===== src/rtl/sdram_arb_pkg.sv =====
// Shared types for the SDRAM local-port arbiter: FSM states, read tag layout
// and the port-index width helper.
package sdram_arb_pkg;

  typedef enum logic [1:0] {
    ST_IDLE = 2'd0,
    ST_WR   = 2'd1,
    ST_RD   = 2'd2
  } arb_state_e;

  // Tag fields are sized for the largest supported configuration (8 ports,
  // sizes up to 8 bits); narrower FIFO entries are zero-extended into them.
  localparam int unsigned TAG_PORT_W_MAX = 3;
  localparam int unsigned TAG_SIZE_W_MAX = 8;

  typedef struct packed {
    logic [TAG_PORT_W_MAX-1:0] port;
    logic [TAG_SIZE_W_MAX-1:0] size;
  } tag_t;

  function automatic int unsigned port_w(input int unsigned num_ports);
    return (num_ports < 2) ? 1 : $clog2(num_ports);
  endfunction

endpackage


===== src/rtl/sdram_arb_tag_fifo.sv =====
// Read-tag FIFO: remembers {port, size} of each accepted read so returned
// beats can be steered back to their owner.
module sdram_arb_tag_fifo
  import sdram_arb_pkg::*;
#(
  parameter int unsigned WIDTH = 5,
  parameter int unsigned DEPTH = 16,
  localparam int unsigned AW    = (DEPTH < 2) ? 1 : $clog2(DEPTH),
  localparam int unsigned CNT_W = $clog2(DEPTH) + 1
) (
  input  logic             clk,
  input  logic             reset_n,
  input  logic             push_i,
  input  logic [WIDTH-1:0] wdata_i,
  input  logic             pop_i,
  output logic [WIDTH-1:0] rdata_o,
  output logic [CNT_W-1:0] count_o,
  output logic             full_o,
  output logic             empty_o
);

  logic [WIDTH-1:0] mem_q [DEPTH];
  logic [AW-1:0]    wr_ptr_q, wr_ptr_d;
  logic [AW-1:0]    rd_ptr_q, rd_ptr_d;
  logic [CNT_W-1:0] count_q, count_d;
  logic             do_push, do_pop;

  assign full_o  = (count_q == CNT_W'(DEPTH));
  assign empty_o = (count_q == '0);
  assign count_o = count_q;
  assign rdata_o = mem_q[rd_ptr_q];

  assign do_push = push_i && !full_o;
  assign do_pop  = pop_i && !empty_o;

  always_comb begin
    wr_ptr_d = wr_ptr_q;
    rd_ptr_d = rd_ptr_q;
    count_d  = count_q;
    if (do_push) wr_ptr_d = wr_ptr_q + AW'(1);
    if (do_pop)  rd_ptr_d = rd_ptr_q + AW'(1);
    unique case ({do_push, do_pop})
      2'b10:   count_d = count_q + CNT_W'(1);
      2'b01:   count_d = count_q - CNT_W'(1);
      default: count_d = count_q;
    endcase
  end

  always_ff @(posedge clk) begin
    if (do_push) mem_q[wr_ptr_q] <= wdata_i;
  end

  always_ff @(posedge clk or negedge reset_n) begin
    if (!reset_n) begin
      wr_ptr_q <= '0;
      rd_ptr_q <= '0;
      count_q  <= '0;
    end else begin
      wr_ptr_q <= wr_ptr_d;
      rd_ptr_q <= rd_ptr_d;
      count_q  <= count_d;
    end
  end

endmodule


===== src/rtl/sdram_local_port_arbiter.sv =====
// N-port arbiter in front of the DDR SDRAM controller local port: grants one
// read or write burst at a time and routes returned read beats by tag.
module sdram_local_port_arbiter
  import sdram_arb_pkg::*;
#(
  parameter int unsigned NUM_PORTS     = 4,
  parameter int unsigned ADDR_W        = 24,
  parameter int unsigned DATA_W        = 64,
  parameter int unsigned SIZE_W        = 3,
  parameter int unsigned TAG_DEPTH     = 16,
  parameter int unsigned PRIORITY_MODE = 0,
  localparam int unsigned BE_W   = DATA_W / 8,
  localparam int unsigned PORT_W = port_w(NUM_PORTS)
) (
  input  logic                          clk,
  input  logic                          reset_n,
  input  logic [NUM_PORTS*ADDR_W-1:0]   port_address,
  input  logic [NUM_PORTS-1:0]          port_read_req,
  input  logic [NUM_PORTS-1:0]          port_write_req,
  input  logic [NUM_PORTS*SIZE_W-1:0]   port_size,
  input  logic [NUM_PORTS-1:0]          port_burstbegin,
  input  logic [NUM_PORTS*BE_W-1:0]     port_be,
  input  logic [NUM_PORTS*DATA_W-1:0]   port_wdata,
  output logic [NUM_PORTS-1:0]          port_ready,
  output logic [DATA_W-1:0]             port_rdata,
  output logic [NUM_PORTS-1:0]          port_rdata_valid,
  output logic [ADDR_W-1:0]             local_address,
  output logic [SIZE_W-1:0]             local_size,
  output logic [BE_W-1:0]               local_be,
  output logic [DATA_W-1:0]             local_wdata,
  output logic                          local_read_req,
  output logic                          local_write_req,
  output logic                          local_burstbegin,
  input  logic                          local_ready,
  input  logic [DATA_W-1:0]             local_rdata,
  input  logic                          local_rdata_valid,
  input  logic                          local_init_done,
  output logic [PORT_W-1:0]             grant_port,
  output logic                          busy,
  output logic                          rd_orphan_err
);

  localparam int unsigned CNT_W = $clog2(TAG_DEPTH) + 1;
  localparam int unsigned TAG_W = PORT_W + SIZE_W;

  arb_state_e        state_q, state_d;
  logic [PORT_W-1:0] grant_q, grant_d;
  logic [PORT_W-1:0] last_grant_q, last_grant_d;
  logic [SIZE_W-1:0] beat_cnt_q, beat_cnt_d;
  logic [SIZE_W-1:0] rcnt_q, rcnt_d;
  logic              orphan_q, orphan_d;

  logic [ADDR_W-1:0] addr_a  [NUM_PORTS];
  logic [SIZE_W-1:0] size_a  [NUM_PORTS];
  logic [BE_W-1:0]   be_a    [NUM_PORTS];
  logic [DATA_W-1:0] wdata_a [NUM_PORTS];
  logic [SIZE_W-1:0] g_size;

  logic [NUM_PORTS-1:0] eligible;
  logic                 tag_room;
  logic                 win_found;
  logic [PORT_W-1:0]    winner;
  logic [PORT_W-1:0]    rr_idx;

  logic             tag_push, tag_pop, tag_full, tag_empty;
  logic [TAG_W-1:0] tag_wdata, tag_rdata;
  logic [CNT_W-1:0] tag_count;
  tag_t             head;
  logic             rd_hit, rd_last;

  // The arbiter generates burstbegin itself; masters' copies are not used.
  logic unused_burstbegin;
  assign unused_burstbegin = ^port_burstbegin;

  function automatic logic [SIZE_W-1:0] size_or_one(input logic [SIZE_W-1:0] s);
    return (s == '0) ? SIZE_W'(1) : s;
  endfunction

  always_comb begin
    for (int unsigned i = 0; i < NUM_PORTS; i++) begin
      addr_a[i]  = port_address[i*ADDR_W +: ADDR_W];
      size_a[i]  = port_size[i*SIZE_W +: SIZE_W];
      be_a[i]    = port_be[i*BE_W +: BE_W];
      wdata_a[i] = port_wdata[i*DATA_W +: DATA_W];
    end
  end

  assign g_size = size_or_one(size_a[grant_q]);

  assign tag_room = (tag_count < CNT_W'(TAG_DEPTH));

  always_comb begin
    eligible  = port_write_req | (port_read_req & {NUM_PORTS{tag_room}});
    win_found = 1'b0;
    winner    = '0;
    rr_idx    = '0;
    for (int unsigned k = 0; k < NUM_PORTS; k++) begin
      if (PRIORITY_MODE != 0) rr_idx = PORT_W'(k);
      else rr_idx = PORT_W'((32'(last_grant_q) + 32'd1 + k) % NUM_PORTS);
      if (!win_found && eligible[rr_idx]) begin
        win_found = 1'b1;
        winner    = rr_idx;
      end
    end
  end

  always_comb begin
    state_d          = state_q;
    grant_d          = grant_q;
    last_grant_d     = last_grant_q;
    beat_cnt_d       = beat_cnt_q;
    local_address    = '0;
    local_size       = '0;
    local_be         = '0;
    local_wdata      = '0;
    local_read_req   = 1'b0;
    local_write_req  = 1'b0;
    local_burstbegin = 1'b0;
    port_ready       = '0;
    tag_push         = 1'b0;
    unique case (state_q)
      ST_IDLE: begin
        if (local_init_done && win_found) begin
          grant_d      = winner;
          last_grant_d = winner;
          beat_cnt_d   = '0;
          state_d      = port_write_req[winner] ? ST_WR : ST_RD;
        end
      end
      ST_WR: begin
        local_address    = addr_a[grant_q];
        local_size       = g_size;
        local_be         = be_a[grant_q];
        local_wdata      = wdata_a[grant_q];
        local_write_req  = port_write_req[grant_q];
        local_burstbegin = local_write_req && (beat_cnt_q == '0);
        if (local_ready && local_write_req) begin
          port_ready[grant_q] = 1'b1;
          if (beat_cnt_q == g_size - SIZE_W'(1)) begin
            beat_cnt_d = '0;
            state_d    = ST_IDLE;
          end else begin
            beat_cnt_d = beat_cnt_q + SIZE_W'(1);
          end
        end
      end
      ST_RD: begin
        local_address    = addr_a[grant_q];
        local_size       = g_size;
        local_read_req   = 1'b1;
        local_burstbegin = 1'b1;
        if (local_ready) begin
          port_ready[grant_q] = 1'b1;
          tag_push            = !tag_full;
          state_d             = ST_IDLE;
        end
      end
      default: state_d = ST_IDLE;
    endcase
  end

  assign tag_wdata = {grant_q, g_size};

  sdram_arb_tag_fifo #(
    .WIDTH (TAG_W),
    .DEPTH (TAG_DEPTH)
  ) u_tag_fifo (
    .clk     (clk),
    .reset_n (reset_n),
    .push_i  (tag_push),
    .wdata_i (tag_wdata),
    .pop_i   (tag_pop),
    .rdata_o (tag_rdata),
    .count_o (tag_count),
    .full_o  (tag_full),
    .empty_o (tag_empty)
  );

  always_comb begin
    head                   = '0;
    head.port[PORT_W-1:0]  = tag_rdata[SIZE_W +: PORT_W];
    head.size[SIZE_W-1:0]  = tag_rdata[0 +: SIZE_W];
  end

  assign rd_hit  = local_rdata_valid && !tag_empty;
  assign rd_last = rd_hit && (head.size == TAG_SIZE_W_MAX'(rcnt_q) + TAG_SIZE_W_MAX'(1));
  assign tag_pop = rd_last;

  always_comb begin
    rcnt_d           = rcnt_q;
    orphan_d         = orphan_q | (local_rdata_valid && tag_empty);
    port_rdata       = rd_hit ? local_rdata : '0;
    port_rdata_valid = '0;
    if (rd_last)     rcnt_d = '0;
    else if (rd_hit) rcnt_d = rcnt_q + SIZE_W'(1);
    for (int unsigned i = 0; i < NUM_PORTS; i++) begin
      if (rd_hit && (head.port == TAG_PORT_W_MAX'(i))) port_rdata_valid[i] = 1'b1;
    end
  end

  assign grant_port    = grant_q;
  assign busy          = (state_q != ST_IDLE);
  assign rd_orphan_err = orphan_q;

  always_ff @(posedge clk or negedge reset_n) begin
    if (!reset_n) begin
      state_q      <= ST_IDLE;
      grant_q      <= '0;
      last_grant_q <= PORT_W'(NUM_PORTS - 1);
      beat_cnt_q   <= '0;
      rcnt_q       <= '0;
      orphan_q     <= 1'b0;
    end else begin
      state_q      <= state_d;
      grant_q      <= grant_d;
      last_grant_q <= last_grant_d;
      beat_cnt_q   <= beat_cnt_d;
      rcnt_q       <= rcnt_d;
      orphan_q     <= orphan_d;
    end
  end

endmodule


===== config.mk =====
export PLATFORM = asap7
export DESIGN_NAME = sdram_local_port_arbiter
export DESIGN_NICKNAME = d
export VERILOG_FILES = /design/src/rtl/sdram_arb_pkg.sv /design/src/rtl/sdram_arb_tag_fifo.sv /design/src/rtl/sdram_local_port_arbiter.sv
export SDC_FILE = /design/constraint.sdc
export NUM_CORES = 1
export LEC_CHECK = 0
export ABC_AREA = 1
export BUFFER_PORTS_ARGS = -buffer_cell BUFx2_ASAP7_75t_R
export CAP_MARGIN = 25
export CORE_ASPECT_RATIO = 1.2
export CORE_UTILIZATION = 23
export CORNER = WC
export DETAILED_ROUTE_END_ITERATION = 8
export PLACE_DENSITY_LB_ADDON = 0.2
export SETUP_SLACK_MARGIN = 2.0
export SLEW_MARGIN = 20
export SYNTH_ARGS = -nofsm -noshare
export SYNTH_HDL_FRONTEND = slang
export SYNTH_SLANG_ARGS = --single-unit

===== constraint.sdc =====
# times in ps, capacitances in fF
create_clock -name clk -period 740 [get_ports clk]
set_clock_uncertainty 10 [all_clocks]
set_input_delay 37 -clock clk [delete_from_list [all_inputs] [get_ports clk]]
set_output_delay 37 -clock clk [all_outputs]
set_load 1 [all_outputs]

==> flow_summary_export.csv, run 1 <==
group,metric,value,unit
critical_path,path_max_fanout,14,
timing,rsz0062_at_grt,"no",
final_layout,drive_above_1_share,51.6,%
critical_path,crit_path_start_kind,"register",
drt,dr.pass1.iters,4,
floorplan,io_pins,655,
critical_path,r2r_cells,16,
drt,wl_m3,2840,um
worst_hold_path,min-delay-start,"port_write_req[0]",
timing,slew_headroom,22.3,%
timing,setup_violations,0,
final_layout,area_growth,31.8,%
critical_path,r2r_slack,26,ps
final_layout,diodes,0,
drt,antenna_left,0,
critical_path,r2r_end,"u_tag_fifo.count_o[3]",
drt,wire_per_inst,3.20,um
placement,place.gp.congestion,0.654,
critical_path,cp.required,777,ps
timing,min_period,714,ps
floorplan,die_height,29.9,um
drt,drcViolationCount,0,
clock_tree,cts.clk_slew.worst_paths,32,ps
worst_hold_path,hold_path_end,"state_q[0]",
clock_tree,cts_tree,"done",
placement,place_ws,-3.38,ps
final_layout,seqCellArea,33.2,um2
outcome,status,"finished, final reports clean",
worst_hold_path,min-delay-path-class,"in -> reg",
critical_path,end_kind,"register",
global_route,grt.total_usage,9.99,%
clock_tree,clk_path_buf_depth,2,
final_layout,multi_input_area,95.6,um2
run,drv_cap,0,
critical_path,crit_arrival,751,ps
final_layout,nets,2325,
worst_hold_path,holdPathStages,5,
global_route,grt_max_degree,98,
timing,worst_pin_slew,249,ps
global_route,grt_overflow,0,
final_layout,fin_cells,2055,
global_route,grt_pass1_wl,9060,um
clock_tree,insertion_delay,83,ps
floorplan,fp.dieW,25.2,um
timing,hold_viol,0,
power_and_ir_drop,leakagePower,2350,nW
synthesis,synth_cell_types,39,
timing,fin_ws,26.5,ps
power_and_ir_drop,pwr_density_cell,6260,nW/um2
drt,vias,14800,
synthesis,seq_area_frac_synth,22.3,%
synthesis,netlist_instances,1297,
timing,min_period_over_period,96.4,%
floorplan,core,638,um2
drt,viasPerCell,7.19,
power_and_ir_drop,peakVddDrop,2.60,mV
drt,finalWirelength,6580,um
placement,dpl.cell_count,2026,
final_layout,fill_cells,3146,
timing,drv_slew,0,
placement,port_buffers,650,
drt,m4_length,858,um
synthesis,ys_ff_latch,106,
floorplan,start_util,23.4,%
synthesis,syn_area,149,um2
floorplan,rows,102,
floorplan,die_area,754,um2
global_route,grt_pass1_vias,13200,
clock_tree,cts.sink_count,106,
clock_tree,cts_root_buffer,"BUFx8",
synthesis,avgSynthCellArea,0.115,um2
timing,max_clock_freq,1400,MHz
synthesis,yosys_warnings,1,
placement,dp_hpwl,5480,um
clock_tree,cts_buffers,9,
drt,drtIter0Drc,284,
drt,wl_m2,2110,um
clock_tree,h-tree-depth,3,
critical_path,reg2reg_from,"u_tag_fifo.rd_ptr_q[0]",
critical_path,path_class,"reg -> reg",
## per-layer routing
layer / part of all wire, % / vias to the layer above / GRT usage (%)
M1: - / 5505 / -
M2: 32 / 7644 / 19.0
M3: 43 / 1160 / 18.6
M7: 0 / - / 0
M5: 12 / 4 / 6.59
M6: 0 / 0 / 0
M4: 13 / 455 / 5.31
## final cells by class
type,count,share of cell area (%)
inverters,121,2.81
clock inverters,5,0.371
clock buffers,11,1.06
flip-flops and latches,106,16.9
repair buffers,699,26.6
tie cells,26,0.579
multi-input cells,883,48.6
well taps,204,3.03
## flip-flops by register name, indices dropped and copies added (netlist names)
register             count
u_tag_fifo.mem_q        80
grant_port               2
rd_orphan_err            1
u_tag_fifo.count_o       5
u_tag_fifo.rd_ptr_q      4
state_q                  2
beat_cnt_q               3
last_grant_q             2
u_tag_fifo.wr_ptr_q      4
rcnt_q                   3
## per-stage QoR
stage | hold WS, ps | power, W | setup TNS [ps] | instance area (um2) | util [%]
floorplan | -15.8 | 0.000972 | 0 | 150 | -
global placement | 57.4 | 0.00112 | 0 | 192 | 30.1
detailed placement | 58.7 | 0.00112 | -3.38 | 192 | 30.1
CTS | 7.19 | 0.00122 | 0 | 195 | 30.6
global route | 10.3 | 0.00128 | 0 | 196 | 30.8
finish | 9.05 | 0.00123 | 0 | 196 | 30.8
## cells in the final DEF (no fill, tap or decap), types with 4 or more instances in the layout
master,synthesis,routed
BUFx2,165,677
AO22x1,201,201
NOR2x1,139,139
INVx1,113,113
AO21x1,85,85
DFFHQNx1,80,80
AND2x2,79,79
OA211x2,76,76
NAND2x1,72,72
OAI21x1,54,54
OA21x2,49,49
AOI21x1,44,44
DFFASRHQNx1,26,26
TIEHIx1,1,26
OR3x1,21,21
XOR2x2,14,14
BUFx3,9,11
NAND3x1,10,10
BUFx8,0,9
NAND2x2,6,6
AND3x1,6,6
BUFx6f,7,6
INVx2,5,5
NOR2x2,5,5
AND4x1,4,4
NOR3x1,4,4
## timing repair
action                                  4_1_cts  5_1_grt
hold endpoints to repair                     15        0
setup buffers                                 0        4
gates cloned                                  0        1
hold buffers                                  4        0
gates resized for setup                       3        1
endpoints found under the setup margin        3        7
## how the worst max path moves through the flow
stage	start	to	slack (ps)	depth (start not counted)
floorplan	u_tag_fifo.rd_ptr_q[0]	u_tag_fifo.count_o[3]	22	15
global placement	u_tag_fifo.rd_ptr_q[0]	u_tag_fifo.count_o[3]	2	16
detailed placement	u_tag_fifo.rd_ptr_q[0]	u_tag_fifo.count_o[3]	-3	16
CTS	u_tag_fifo.rd_ptr_q[0]	u_tag_fifo.count_o[3]	5	16
global route	u_tag_fifo.rd_ptr_q[0]	u_tag_fifo.count_o[3]	4	16
finish	u_tag_fifo.rd_ptr_q[0]	u_tag_fifo.count_o[3]	26	16
## critical path, stage by stage, from the launching register on
cell and delay, ps:
DFFASRHQNx1 95, BUFx6f 39, BUFx4 64, NAND2x1 36
AOI21x1 24, OAI21x1 24, AOI21x1 29, NOR2x1 26
AOI21x1 26, NAND2x2 32, NOR3x1 30, FAx1 37
INVx1 36, FAx1 41, XNOR2x2 67, AO21x1 37
AOI22x1 21
## Yosys cell counts (all sizes together)
| cell | count | area, um2 |
|---|---|---|
| AND2 | 79 | 6.91 |
| AND3 | 6 | 0.525 |
| AND4 | 4 | 0.408 |
| AO21 | 85 | 7.44 |
| AO22 | 201 | 26.4 |
| AO221 | 3 | 0.437 |
| AO32 | 1 | 0.117 |
| AOI21 | 44 | 5.13 |
| AOI22 | 1 | 0.146 |
| AOI221 | 1 | 0.204 |
| BUF | 186 | 14.7 |
| DFFASRHQN | 26 | 9.86 |
| DFFHQN | 80 | 23.3 |
| FA | 2 | 0.408 |
| INV | 121 | 5.51 |
| NAND2 | 78 | 7.17 |
| NAND3 | 10 | 1.60 |
| NOR2 | 144 | 12.9 |
| NOR3 | 4 | 0.642 |
| OA21 | 49 | 5.00 |
| OA211 | 76 | 8.86 |
| OA22 | 1 | 0.146 |
| OAI21 | 54 | 6.30 |
| OR2 | 1 | 0.0875 |
| OR3 | 21 | 1.84 |
| TIEHI | 1 | 0.0437 |
| XNOR2 | 3 | 0.496 |
| XOR2 | 15 | 2.42 |
## power by group
group	switching [W]	leakage, nW	internal, W
registers	0.0000469	288	0.000230
logic	0.000465	2010	0.000386
clock network	0.0000505	50.5	0.0000480
total	0.000562	2350	0.000664
## cells by family after synthesis
| group | Yosys count | share of synthesized area (%) |
|---|---|---|
| simple gates | 347 | 21.5 |
| compound gates | 516 | 40.4 |
| flops | 106 | 22.3 |
| fa+ha+maj | 2 | 0.274 |
| other cells | 1 | 0.0294 |
| xor+xnor | 18 | 1.96 |
| buf+inv | 307 | 13.6 |
(Power assumes the default switching activity.)
==> run 2, diff against run 1 <==
--- a/config.mk
+++ b/config.mk
@@ -8,13 +8,11 @@
 export ABC_AREA = 1
 export BUFFER_PORTS_ARGS = -buffer_cell BUFx2_ASAP7_75t_R
 export CAP_MARGIN = 25
-export CORE_ASPECT_RATIO = 1.2
 export CORE_UTILIZATION = 23
 export CORNER = WC
 export DETAILED_ROUTE_END_ITERATION = 8
 export PLACE_DENSITY_LB_ADDON = 0.2
 export SETUP_SLACK_MARGIN = 2.0
-export SLEW_MARGIN = 20
 export SYNTH_ARGS = -nofsm -noshare
 export SYNTH_HDL_FRONTEND = slang
 export SYNTH_SLANG_ARGS = --single-unit
==> flow_summary_export.csv, run 2 (synthesis results as in run 1) <==
group,metric,value,unit
timing,worst_pin_slew,265,ps
drt,drtIter0Drc,157,
clock_tree,cts.clk_slew.worst_paths,32,ps
final_layout,fill_cells,3195,
final_layout,area_growth,32.4,%
final_layout,layout.cells.most_common,"BUFx2",
critical_path,end_kind,"register",
worst_hold_path,min-delay-start,"local_rdata_valid",
critical_path,path_max_fanout,8,
drt,dr.pass1.iters,4,
power_and_ir_drop,pwr_density_cell,6210,nW/um2
clock_tree,cts.sink_count,106,
critical_path,reg2reg_from,"u_tag_fifo.rd_ptr_q[0]",
final_layout,layout_common_cells,"BUFx2 (679), AO22x1 (201), NOR2x1 (139)",
timing,tns,0,ps
timing,setup_violations,0,
timing,slew_headroom,17.1,%
timing,hold_viol,0,
global_route,grt.total_usage,10.9,%
timing,fin_hold_ws,2.60,ps
final_layout,fin_area,197,um2
final_layout,finalCoreUtilization,31.0,%
critical_path,r2r_end,"u_tag_fifo.count_o[3]",
drt,m4_length,1130,um
global_route,grt_pass1_vias,13400,
final_layout,fin_cells,2084,
critical_path,crit_path_start_kind,"register",
critical_path,r2r_slack,29,ps
clock_tree,h-tree-depth,3,
power_and_ir_drop,peakVddDrop,1.93,mV
final_layout,largest_reg_flops,80,
final_layout,regMostFlops,"u_tag_fifo.mem_q",
final_layout,seqCellArea,33.2,um2
critical_path,r2r_cells,17,
drt,viasPerCell,7.17,
clock_tree,clk_path_buf_depth,2,
drt,antenna_left,0,
timing,max_clock_freq,1410,MHz
worst_hold_path,holdPathStages,3,
placement,placed_area,193,um2
floorplan,core,637,um2
timing,drv_slew,0,
final_layout,nets,2325,
global_route,grt_overflow,0,
drt,wl_m2,2680,um
clock_tree,cts_root_buffer,"BUFx8",
critical_path,path_class,"reg -> reg",
final_layout,multi_input_area,95.6,um2
timing,min_period,711,ps
final_layout,drive_above_1_share,51.6,%
timing,rsz0062_at_grt,"no",
critical_path,cp.required,777,ps
drt,wire_per_inst,3.42,um
floorplan,die_height,27.5,um
drt,drcViolationCount,0,
worst_hold_path,hold_path_end,"rd_orphan_err",
worst_hold_path,min-delay-path-class,"in -> reg",
floorplan,io_pins,655,
floorplan,rows,93,
drt,finalWirelength,7120,um
drt,wl_m3,2660,um
floorplan,start_util,23.4,%
placement,place.gp.congestion,0.631,
placement,dpl.cell_count,2060,
power_and_ir_drop,leakagePower,2330,nW
final_layout,diodes,0,
clock_tree,cts_tree,"done",
critical_path,startpoint,"u_tag_fifo.rd_ptr_q[0]",
critical_path,crit_arrival,748,ps
drt,vias,14900,
clock_tree,cts_buffers,9,
floorplan,fp.dieW,27.5,um
clock_tree,insertion_delay,83,ps
global_route,grt_max_degree,75,
timing,min_period_over_period,96.0,%
run,drv_cap,0,
outcome,status,"finished, final reports clean",
global_route,grt_pass1_wl,9670,um
floorplan,die_area,754,um2
placement,dp_hpwl,6080,um
placement,port_buffers,650,
==> run 2: worst max-delay path, stage by stage (launching register included) <==
cell and delay, ps:
DFFASRHQNx1 90, BUFx6f 35, BUFx3 45, NOR2x1 27, OAI21x1 40, INVx1 25, NOR2x1 29, NOR2x1 26
OAI21x1 28, NAND2x2 20, NAND2x2 25, NOR3x1 30, FAx1 37, INVx1 35, FAx1 42, XNOR2x2 68
AO21x1 37, AOI22x1 23
==> run 2: final cells by class <==
cell class,instances,share of cell area [%]
tie cells,26,0.577
well taps,233,3.44
repair buffers,699,26.2
clock inverters,6,0.902
multi-input cells,883,48.4
clock buffers,10,0.857
flip-flops and latches,106,16.8
inverters,121,2.79
==> run 2: how the worst max path moves through the flow <==
stage,end,slack (ps),cells after the start
3_3_place_gp,u_tag_fifo.count_o[3],10,16
2_1_floorplan,u_tag_fifo.count_o[3],22,15
3_5_place_dp,u_tag_fifo.count_o[3],2,15
6_report,u_tag_fifo.count_o[3],29,17
5_1_grt,u_tag_fifo.count_o[3],2,14
4_1_cts,u_tag_fifo.count_o[3],5,16
==> run 2: through the flow <==
stage	worst slack, ps	total power, W
after floorplan	22.5	0.000972
after global placement	9.70	0.00113
after detailed placement	2.21	0.00113
after CTS	5.38	0.00123
after global routing	2.07	0.00128
final	29.4	0.00123
==> run 2: what timing repair did <==
| action | 4_1_cts | 5_1_grt |
|---|---|---|
| hold buffers | 5 | 0 |
| hold endpoints to repair | 20 | 0 |
| endpoints found under the setup margin | 1 | 4 |
| gates resized for setup | 0 | 0 |
| setup buffers | 2 | 1 |
==> run 2: power breakdown <==
group	internal [W]	leakage, nW	total [W]	switching [W]
clock network	0.0000402	45.3	0.0000942	0.0000539
registers	0.000230	288	0.000275	0.0000444
logic	0.000378	2000	0.000856	0.000477
==> run 2: per-layer routing <==
metal  up-vias  global-route usage, %  part of all wire [%]
M3        1251                   17.1                    37
M2        7801                   24.0                    38
M1        5506                      -                     -
M4         387                   7.42                    16
M6           0                      0                     0
M5           0                   5.80                   9.1
M7           -                      0                     0
==> run 3, diff against run 2 <==
--- a/config.mk
+++ b/config.mk
@@ -8,6 +8,8 @@
 export ABC_AREA = 1
 export BUFFER_PORTS_ARGS = -buffer_cell BUFx2_ASAP7_75t_R
 export CAP_MARGIN = 25
+export CELL_PAD_IN_SITES_DETAIL_PLACEMENT = 0
+export CELL_PAD_IN_SITES_GLOBAL_PLACEMENT = 2
 export CORE_UTILIZATION = 23
 export CORNER = WC
 export DETAILED_ROUTE_END_ITERATION = 8
==> flow_summary_export.csv, run 3 (synthesis results as in run 1) <==
group,metric,value,unit
outcome,status,"finished, final reports clean",
final_layout,fin_cells,2085,
drt,viasPerCell,6.96,
timing,slew_headroom,26.9,%
critical_path,end_kind,"register",
final_layout,layout_common_cells,"BUFx2 (679), AO22x1 (201), NOR2x1 (138)",
drt,drcViolationCount,0,
placement,place.gp.congestion,0.607,
critical_path,crit_arrival,755,ps
floorplan,die_height,27.5,um
floorplan,die_area,754,um2
timing,worst_pin_slew,234,ps
drt,drtIter0Drc,221,
worst_hold_path,min-delay-path-class,"in -> async",
clock_tree,h-tree-depth,3,
critical_path,crit_chain,"BUFx3 -> BUFx5 -> NOR2x1 -> INVx1 -> AOI21x1 -> OAI21x1 -> AOI21x1 -> OAI21x1 -> NAND2x2 -> NAND2x2 -> NOR3x1 -> FAx1 -> INVx1 -> FAx1 -> XNOR2x2 -> AO21x1 -> AOI22x1",
power_and_ir_drop,pwr_density_cell,6190,nW/um2
timing,min_period,716,ps
placement,dp_hpwl,5350,um
final_layout,regMostFlops,"u_tag_fifo.mem_q",
placement,port_buffers,650,
clock_tree,cts.sink_count,106,
final_layout,area_growth,32.0,%
final_layout,drive_above_1_share,51.7,%
global_route,grt_overflow,0,
global_route,grt_pass1_vias,13200,
clock_tree,insertion_delay,82,ps
critical_path,crit_buf_inv,4,
floorplan,rows,93,
drt,dr.pass1.iters,4,
global_route,grt.total_usage,10.0,%
critical_path,max_stage_delay,91,ps
timing,hold_viol,0,
run,drv_cap,0,
timing,setup_violations,0,
drt,wire_per_inst,3.13,um
power_and_ir_drop,leakagePower,2340,nW
final_layout,largest_reg_flops,80,
critical_path,path_class,"reg -> reg",
clock_tree,clk_path_buf_depth,2,
timing,rsz0062_at_grt,"yes",
timing,drv_slew,0,
global_route,grt_max_degree,76,
floorplan,io_pins,655,
clock_tree,cts_buffers,9,
critical_path,cp.required,779,ps
critical_path,crit_path_start_kind,"register",
final_layout,nets,2326,
clock_tree,cts_tree,"done",
floorplan,start_util,23.4,%
timing,max_clock_freq,1400,MHz
timing,min_period_over_period,96.7,%
critical_path,cp_slowest_cell,"DFFASRHQNx1",
floorplan,fp.dieW,27.5,um
drt,wl_m3,2690,um
critical_path,crit_family,"compound AO/OA/AOI/OAI gates",
clock_tree,cts.clk_slew.worst_paths,30,ps
final_layout,diodes,0,
drt,m4_length,831,um
placement,dpl.cell_count,2057,
drt,finalWirelength,6530,um
final_layout,finalCoreUtilization,30.9,%
critical_path,path_max_fanout,19,
drt,wl_m2,2350,um
drt,vias,14500,
global_route,grt_pass1_wl,9080,um
floorplan,core,637,um2
drt,antenna_left,0,
power_and_ir_drop,peakVddDrop,2.12,mV
clock_tree,cts_root_buffer,"BUFx8",
final_layout,layout.cells.most_common,"BUFx2",
## run 3: path summary, 6_finish.rpt
| kind | to | slack (ps) | depth (start not counted) | startpoint |
|---|---|---|---|---|
| max | u_tag_fifo.count_o[3] | 24 | 17 | u_tag_fifo.rd_ptr_q[0] |
| max reg2reg | u_tag_fifo.count_o[3] | 24 | 17 | u_tag_fifo.rd_ptr_q[0] |
| min | rd_orphan_err | 0.8 | 2 | reset_n |
| min reg2reg | u_tag_fifo.mem_q[15][0] | 80 | 1 | u_tag_fifo.mem_q[15][0] |
| min in group clk | state_q[0] | 14 | 5 | port_write_req[0] |
| max in group asynchronous | last_grant_q[0] | 610 | 2 | reset_n |
## run 3: worst register-to-register path: cells and delay by family (launching register included)
kind | cells | stage delay, ps
AOI/OAI and AO/OA | 6 | 167
buffers and inverters | 4 | 152
and+or+nand+nor | 4 | 117
DFF | 1 | 91
adders and majority gates | 2 | 80
xor gates and xnor gates | 1 | 68
## run 3: area by class of cell
| cell class | instances | area (um2) |
|---|---|---|
| Tie cell | 26 | 1.14 |
| Clock inverter | 4 | 0.583 |
| Sequential cell | 106 | 33.2 |
| Timing Repair Buffer | 700 | 51.8 |
| Fill cell | 3225 | 441 |
| Clock buffer | 12 | 2.07 |
| Inverter | 121 | 5.51 |
| Multi-Input combinational cell | 883 | 95.6 |
| Tap cell | 233 | 6.79 |
## run 3: per-stage QoR
| step | hold WS [ps] | total power (W) | TNS [ps] | setup slack (ps) | cell area, um2 |
|---|---|---|---|---|---|
| after CTS | 8.33 | 0.00123 | 0 | 10.5 | 196 |
| after global routing | 6.13 | 0.00128 | -5.75 | -5.75 | 197 |
| after global placement | 65.2 | 0.00113 | 0 | 8.15 | 193 |
| after floorplan | -15.8 | 0.000972 | 0 | 22.5 | 150 |
| after detailed placement | 66.0 | 0.00113 | 0 | 0.800 | 193 |
| final | 0.771 | 0.00122 | 0 | 24.2 | 197 |
## run 3: routing by layer
layer	share of wire, %	GRT usage (%)
M2	36	20.5
M3	41	17.5
M4	13	5.82
M5	10	5.96
M6	0	0
M7	0	0
## run 3: power by group
part | internal [W] | total (W) | leakage, nW | switching, W
clock network | 0.0000449 | 0.0000935 | 45.3 | 0.0000486
logic | 0.000381 | 0.000847 | 2000 | 0.000463
registers | 0.000231 | 0.000278 | 288 | 0.0000470
total | 0.000657 | 0.00122 | 2340 | 0.000559
## run 3: repair_timing
| action | 4_1_cts | 5_1_grt |
|---|---|---|
| setup buffers | 7 | 2 |
| resized for setup | 4 | 5 |
| hold endpoints to repair | 25 | 0 |
| setup endpoints to repair | 6 | 7 |
| pin swaps | 0 | 2 |
| hold buffers | 3 | 0 |
